[config.mk]
export PLATFORM = ihp-sg13g2
export DESIGN_NAME = control_ajustes
export DESIGN_NICKNAME = d
export VERILOG_FILES = /design/src/rtl/control_ajustes.sv
export SDC_FILE = /design/constraint.sdc
export NUM_CORES = 1
export LEC_CHECK = 0
export BUFFER_PORTS_ARGS = -buffer_cell sg13g2_buf_2
export CAP_MARGIN = 30
export CORE_ASPECT_RATIO = 0.5
export CORE_MARGIN = 20
export CORE_UTILIZATION = 30
export CTS_CLUSTER_DIAMETER = 50
export CTS_CLUSTER_SIZE = 6
export DETAILED_ROUTE_END_ITERATION = 8
export HOLD_SLACK_MARGIN = 0.06
export PLACE_DENSITY_LB_ADDON = 0.2
export SLEW_MARGIN = 30
export SYNTH_ARGS = -nofsm -noshare
export SYNTH_HDL_FRONTEND = slang
export SYNTH_SLANG_ARGS = --single-unit
export TNS_END_PERCENT = 100
[constraint.sdc]
create_clock -name clk -period 1.11 [get_ports clk]
set_clock_uncertainty 0.05 [all_clocks]
set_input_delay 0 -clock clk [delete_from_list [all_inputs] [get_ports clk]]
set_output_delay 0 -clock clk [all_outputs]
set_load 0.005 [all_outputs]
[src/rtl/control_ajustes.sv]
// control_ajustes: debounces the gated front-panel commands and steps the frequency/current setpoints and the mode.
// Latency: raw command first sampled at edge k updates the setpoint and pulses cambio_o/limite_o at edge k+DEB_CYC+2.
// Backpressure: none; one press executes one step, and presses arriving while in HOLD (ocupado_o=1) are dropped.
//
// Ports:
//   clk, rst                  rising-edge clock, synchronous active-high reset
//   aumf_i / bajaf_i          frequency up / down command levels
//   aumC_i / bajaC_i          current up / down command levels
//   MODO_i                    mode-toggle command level
//   MRst_i                    restore-defaults command level
//   freq_o / corr_o           frequency / current setpoints (saturating)
//   modo_o                    operating mode
//   cambio_o                  one-cycle pulse: a setpoint or the mode changed
//   limite_o                  one-cycle pulse: a step was refused at a bound
//   ocupado_o                 high while waiting for all commands to be released
module control_ajustes #(
   parameter int unsigned DEB_CYC = 4,
   parameter int unsigned FREQ_W  = 4,
   parameter int unsigned CORR_W  = 4,
   parameter logic [FREQ_W-1:0] FREQ_MIN = FREQ_W'(0),
   parameter logic [FREQ_W-1:0] FREQ_MAX = FREQ_W'(15),
   parameter logic [CORR_W-1:0] CORR_MIN = CORR_W'(0),
   parameter logic [CORR_W-1:0] CORR_MAX = CORR_W'(15),
   parameter logic [FREQ_W-1:0] FREQ_RST = FREQ_W'(8),
   parameter logic [CORR_W-1:0] CORR_RST = CORR_W'(8)
) (
   input  logic              clk,
   input  logic              rst,
   input  logic              aumf_i,
   input  logic              bajaf_i,
   input  logic              aumC_i,
   input  logic              bajaC_i,
   input  logic              MODO_i,
   input  logic              MRst_i,
   output logic [FREQ_W-1:0] freq_o,
   output logic [CORR_W-1:0] corr_o,
   output logic              modo_o,
   output logic              cambio_o,
   output logic              limite_o,
   output logic              ocupado_o
);

   // Command vector bit positions, ordered by priority (bit 0 wins).
   localparam int unsigned NCMD    = 6;
   localparam int unsigned C_MRST  = 0;
   localparam int unsigned C_MODO  = 1;
   localparam int unsigned C_AUMF  = 2;
   localparam int unsigned C_BAJAF = 3;
   localparam int unsigned C_AUMC  = 4;
   localparam int unsigned C_BAJAC = 5;

   localparam int unsigned CNT_W = (DEB_CYC > 2) ? $clog2(DEB_CYC) : 1;
   localparam logic [CNT_W-1:0] CNT_LAST = CNT_W'(DEB_CYC - 1);

   typedef enum logic {
      ST_IDLE = 1'b0,
      ST_HOLD = 1'b1
   } state_t;

   logic [NCMD-1:0] cmd_raw;

   logic [NCMD-1:0]            sync1_q, sync1_d;
   logic [NCMD-1:0]            sync2_q, sync2_d;
   logic [NCMD-1:0]            acc_q, acc_d;
   logic [NCMD-1:0]            acc_prev_q, acc_prev_d;
   logic [NCMD-1:0][CNT_W-1:0] cnt_q, cnt_d;
   logic [NCMD-1:0]            press;

   state_t            state_q, state_d;
   logic [FREQ_W-1:0] freq_q, freq_d;
   logic [CORR_W-1:0] corr_q, corr_d;
   logic              modo_q, modo_d;
   logic              cambio_q, cambio_d;
   logic              limite_q, limite_d;
   logic              ocupado_q, ocupado_d;

   assign cmd_raw = {bajaC_i, aumC_i, bajaf_i, aumf_i, MODO_i, MRst_i};

   // Synchroniser and debounce. The counter measures how long the
   // synchronised level has disagreed with the accepted level; on the
   // DEB_CYC-th consecutive disagreement the accepted level follows.
   always_comb begin
      sync1_d    = cmd_raw;
      sync2_d    = sync1_q;
      acc_prev_d = acc_q;
      acc_d      = acc_q;
      cnt_d      = cnt_q;
      for (int i = 0; i < NCMD; i++) begin
         if (sync2_q[i] == acc_q[i]) begin
            cnt_d[i] = '0;
         end else if (cnt_q[i] == CNT_LAST) begin
            acc_d[i] = ~acc_q[i];
            cnt_d[i] = '0;
         end else begin
            cnt_d[i] = cnt_q[i] + CNT_W'(1);
         end
      end
   end

   assign press = acc_q & ~acc_prev_q;

   // Sequencer: IDLE executes the highest-priority press only, then HOLD
   // waits for every accepted level to drop so a held button steps once.
   always_comb begin
      state_d   = state_q;
      freq_d    = freq_q;
      corr_d    = corr_q;
      modo_d    = modo_q;
      cambio_d  = 1'b0;
      limite_d  = 1'b0;
      unique case (state_q)
         ST_IDLE: begin
            if (|press) begin
               state_d = ST_HOLD;
               if (press[C_MRST]) begin
                  // Always reported as a change, even if already at defaults.
                  freq_d   = FREQ_RST;
                  corr_d   = CORR_RST;
                  modo_d   = 1'b0;
                  cambio_d = 1'b1;
               end else if (press[C_MODO]) begin
                  modo_d   = ~modo_q;
                  cambio_d = 1'b1;
               end else if (press[C_AUMF]) begin
                  if (freq_q < FREQ_MAX) begin
                     freq_d   = freq_q + FREQ_W'(1);
                     cambio_d = 1'b1;
                  end else begin
                     limite_d = 1'b1;
                  end
               end else if (press[C_BAJAF]) begin
                  if (freq_q > FREQ_MIN) begin
                     freq_d   = freq_q - FREQ_W'(1);
                     cambio_d = 1'b1;
                  end else begin
                     limite_d = 1'b1;
                  end
               end else if (press[C_AUMC]) begin
                  if (corr_q < CORR_MAX) begin
                     corr_d   = corr_q + CORR_W'(1);
                     cambio_d = 1'b1;
                  end else begin
                     limite_d = 1'b1;
                  end
               end else begin
                  // Only bajaC can remain here.
                  if (corr_q > CORR_MIN) begin
                     corr_d   = corr_q - CORR_W'(1);
                     cambio_d = 1'b1;
                  end else begin
                     limite_d = 1'b1;
                  end
               end
            end
         end
         ST_HOLD: begin
            if (acc_q == '0) begin
               state_d = ST_IDLE;
            end
         end
         default: state_d = ST_IDLE;
      endcase
      ocupado_d = (state_d == ST_HOLD);
   end

   always_ff @(posedge clk) begin
      if (rst) begin
         sync1_q    <= '0;
         sync2_q    <= '0;
         acc_q      <= '0;
         acc_prev_q <= '0;
         cnt_q      <= '0;
         state_q    <= ST_IDLE;
         freq_q     <= FREQ_RST;
         corr_q     <= CORR_RST;
         modo_q     <= 1'b0;
         cambio_q   <= 1'b0;
         limite_q   <= 1'b0;
         ocupado_q  <= 1'b0;
      end else begin
         sync1_q    <= sync1_d;
         sync2_q    <= sync2_d;
         acc_q      <= acc_d;
         acc_prev_q <= acc_prev_d;
         cnt_q      <= cnt_d;
         state_q    <= state_d;
         freq_q     <= freq_d;
         corr_q     <= corr_d;
         modo_q     <= modo_d;
         cambio_q   <= cambio_d;
         limite_q   <= limite_d;
         ocupado_q  <= ocupado_d;
      end
   end

   assign freq_o    = freq_q;
   assign corr_o    = corr_q;
   assign modo_o    = modo_q;
   assign cambio_o  = cambio_q;
   assign limite_o  = limite_q;
   assign ocupado_o = ocupado_q;

endmodule
==> results.yml <==
outcome:
  status: "completed"
grt:
  grt_use_metal3_pct: 6.21
  grt.total_usage_pct: 3.68
  grt_pass1_wl_um: 10900
  use_metal4_pct: 0
  top_usage_layer: "Metal2"
  antenna_found_initial: 0
  grt_pass1_vias: 1920
  grt_max_degree: 9
  grt_overflow: 0
  use_metal2_pct: 8.76
sta:
  rsz0062_at_grt: "true"
  max_slew_margin_pct: 91.1
  finalSetupViolCount: 0
  finalCritPeriodShare_pct: 99.2
  drv_fanout: 0
  final_hold_viol_count: 0
  tightestPinTransition_ns: 0.223
  clock.fmax_ghz: 0.908
  drv_slew: 0
  layout_setup_ws_ns: 0.00864
  holdWs_ns: 0.206
  period_needed_ns: 1.10
  fin_setup_tns_ns: 0
setup_path:
  timing.rr.start: "acc_prev_q[4]"
  critPathRequiredTime_ns: 1.11
  crit_slowest_cell: "or4_1"
  cp_max_fo: 2
  end_kind: "flop"
  startpoint: "acc_prev_q[4]"
  crit_end: "corr_o[1]"
  reg2reg_slack_ns: 0.009
  path_cells: "nand2b_1, a221oi_1, buf_1, nand3_1, or4_1, nand4_1"
  reg2reg_to: "corr_o[1]"
  crit_arrival_ns: 1.10
  worstSetupStartpointType: "flop"
  path_class: "flop to flop"
  reg2reg_depth: 6
  max_stage_delay_ns: 0.21
layout:
  finalNetCount: 363
  syn2layout_area_growth_pct: 28.6
  mostFrequentLayoutCells: "dfrbpq_1, tiehi, buf_1, nand2_1, buf_2"
  stdcell_area_um2: 5350
  antenna_cells: 0
  drive_above_1_share_pct: 12.7
drt:
  routed_wire_length_per_instance_um: 18.8
  routed_wl_um: 6630
  viasPerCell: 5.22
  remaining_drc_errors: 0
  ant_nets: 0
  dr_total_vias: 1841
  drt_first_pass_iters: 4
  drtIter0Drc: 75
hold_path:
  hold_path.class: "flop to flop"
floorplanning:
  core_um2: 13200
  start_util_pct: 31.5
  dieArea_um2: 25400
  dieHeight_um: 123
  die_x_um: 206
  rows: 21
  io_pins: 20
  n_tap_cell: 0
synthesis:
  netlist.area_leader.share_pct: 56.6
  ys_warn_count: 1
  synth_area_um2: 4150
  synth_cell_types: 30
  synth_top_area_cell: "dfrbpq_1"
  postSynthCellCount: 233
  syn_area_per_cell_um2: 17.8
  ys_ff_latch: 48
  seq_area_frac_synth_pct: 56.6
  ys_top_cells_by_area: "dfrbpq_1, nor3_1, nor2b_1"
power:
  switching_power_mw: 0.469
  combPwrFrac_pct: 2.5
  p_per_area_nw_per_um2: 648
  p_seq_share_pct: 68.3
  internal_power_mw: 2.99
  swShare_pct: 13.6
  clkPwrFrac_pct: 29.1
  p_leak_nw: 514
  total_power_mw: 3.46
  peakVddDrop_v: 0.00530
clock_tree:
  numCtsBuffers: 9
  clkSinkCount: 48
  cts_buffer_depth: 2
  clk_latency_ns: 0.17
  cts_tree: "built"
  htreeDepth: 3
  path_clk_slew_ns: 0.03
  cts-root-buf: "buf_8"
flow_run:
  drv_cap: 0
place:
  placed_area_um2: 4920
  place_ws_ns: -0.0175
  dp.final_hpwl_um: 5060
  place_congestion: 0.471
  portBuffers: 19
-- power groups by stage --
stage / logic (mW) / registers, mW / clock network [mW]
finish: 0.0879 / 2.37 / 1.01
global route: 0.101 / 2.37 / 1.11
CTS: 0.0866 / 2.37 / 1.05
detailed placement: 0.0716 / 2.39 / 0
global placement: 0.0704 / 2.39 / 0
floorplan: 0.0516 / 2.39 / 0
-- sequential cells by signal, summed over array words and instances, names as in the netlist --
| name | count |
|---|---|
| corr_o | 4 |
| freq_o | 4 |
| ocupado_o | 1 |
| sync1_q | 6 |
| cambio_o | 1 |
| limite_o | 1 |
| cnt_q | 12 |
| acc_prev_q | 6 |
| modo_o | 1 |
| sync2_q | 6 |
| acc_prev_d | 6 |
-- kinds of logic (layout without fill, tap and decap cells) --
| family | count (synthesis) | in the layout | synth area share (%) |
|---|---|---|---|
| multiplexers | 3 | 3 | 1.31 |
| XOR/XNOR | 14 | 14 | 4.89 |
| AND/OR/NAND/NOR | 126 | 126 | 28.5 |
| other | 1 | 48 | 0.175 |
| buffers and inverters | 16 | 89 | 2.88 |
| flip-flops | 48 | 48 | 56.6 |
| AO/OA/AOI/OAI | 25 | 25 | 5.68 |
-- metal layers --
metal / wire, µm / vias to the layer above
Metal4: 65 / 0
Metal1: - / 1047
Metal3: 3070 / 17
Metal2: 3500 / 777
Metal5: 0 / -
-- worst min path at each step --
stage / start / endpoint / slack [ns] / cells after the start
final: sync1_q[5] / sync2_q[5] / 0.21 / 1
after global routing: sync1_q[5] / sync2_q[5] / 0.21 / 1
after CTS: sync1_q[5] / sync2_q[5] / 0.21 / 1
after detailed placement: MRst_i / sync1_q[0] / 0.10 / 2
after global placement: MODO_i / sync1_q[1] / 0.11 / 2
after floorplan: MRst_i / sync1_q[0] / 0.04 / 1
-- cells in the mapped netlist, drive strengths merged --
cell    count
nand3b      2
o21ai       7
a21oi      16
nand2b      7
nor2        6
dfrbpq     48
and4        2
a21o        1
nor4        6
xnor2      13
a221oi      1
nand2      22
and3        2
or2         4
mux2        3
nand4       6
nor3       22
nand3      19
xor2        1
inv         7
or4         3
and2        1
or3         2
buf         9
nor2b      22
tiehi       1
-- what timing repair did --
item | in CTS | in global routing
cloned | 0 | 0
setup buffers | 0 | 5
gates resized for setup | 0 | 10
hold endpoints to repair | 9 | 0
hold buffers | 7 | 0
endpoints found under the setup margin | 1 | 9
pin swaps | 3 | 11
-- layout make-up --
| cell class | instances | area [µm²] |
|---|---|---|
| multi-input cells | 168 | 1740 |
| clock buffers | 9 | 212 |
| fillers | 822 | 7840 |
| repair buffers | 73 | 657 |
| inverters | 7 | 38.1 |
| flip-flops and latches | 48 | 2350 |
| tie cells | 48 | 348 |
-- worst max-delay path, delay by kind of cell (launching register included) --
kind	cells	cell delay, ns
AO/OA/AOI/OAI	1	0.17
buffers and inverters	1	0.12
flip-flops	1	0.18
AND/OR/NAND/NOR	4	0.47
-- through the flow --
stage / utilization (%) / std cells
finish: 40.5 / 353
global route: 40.5 / 353
CTS: 39.8 / 348
detailed placement: 37.4 / 332
global placement: 37.4 / 332
floorplan: - / 280
(Power assumes the default switching activity.)
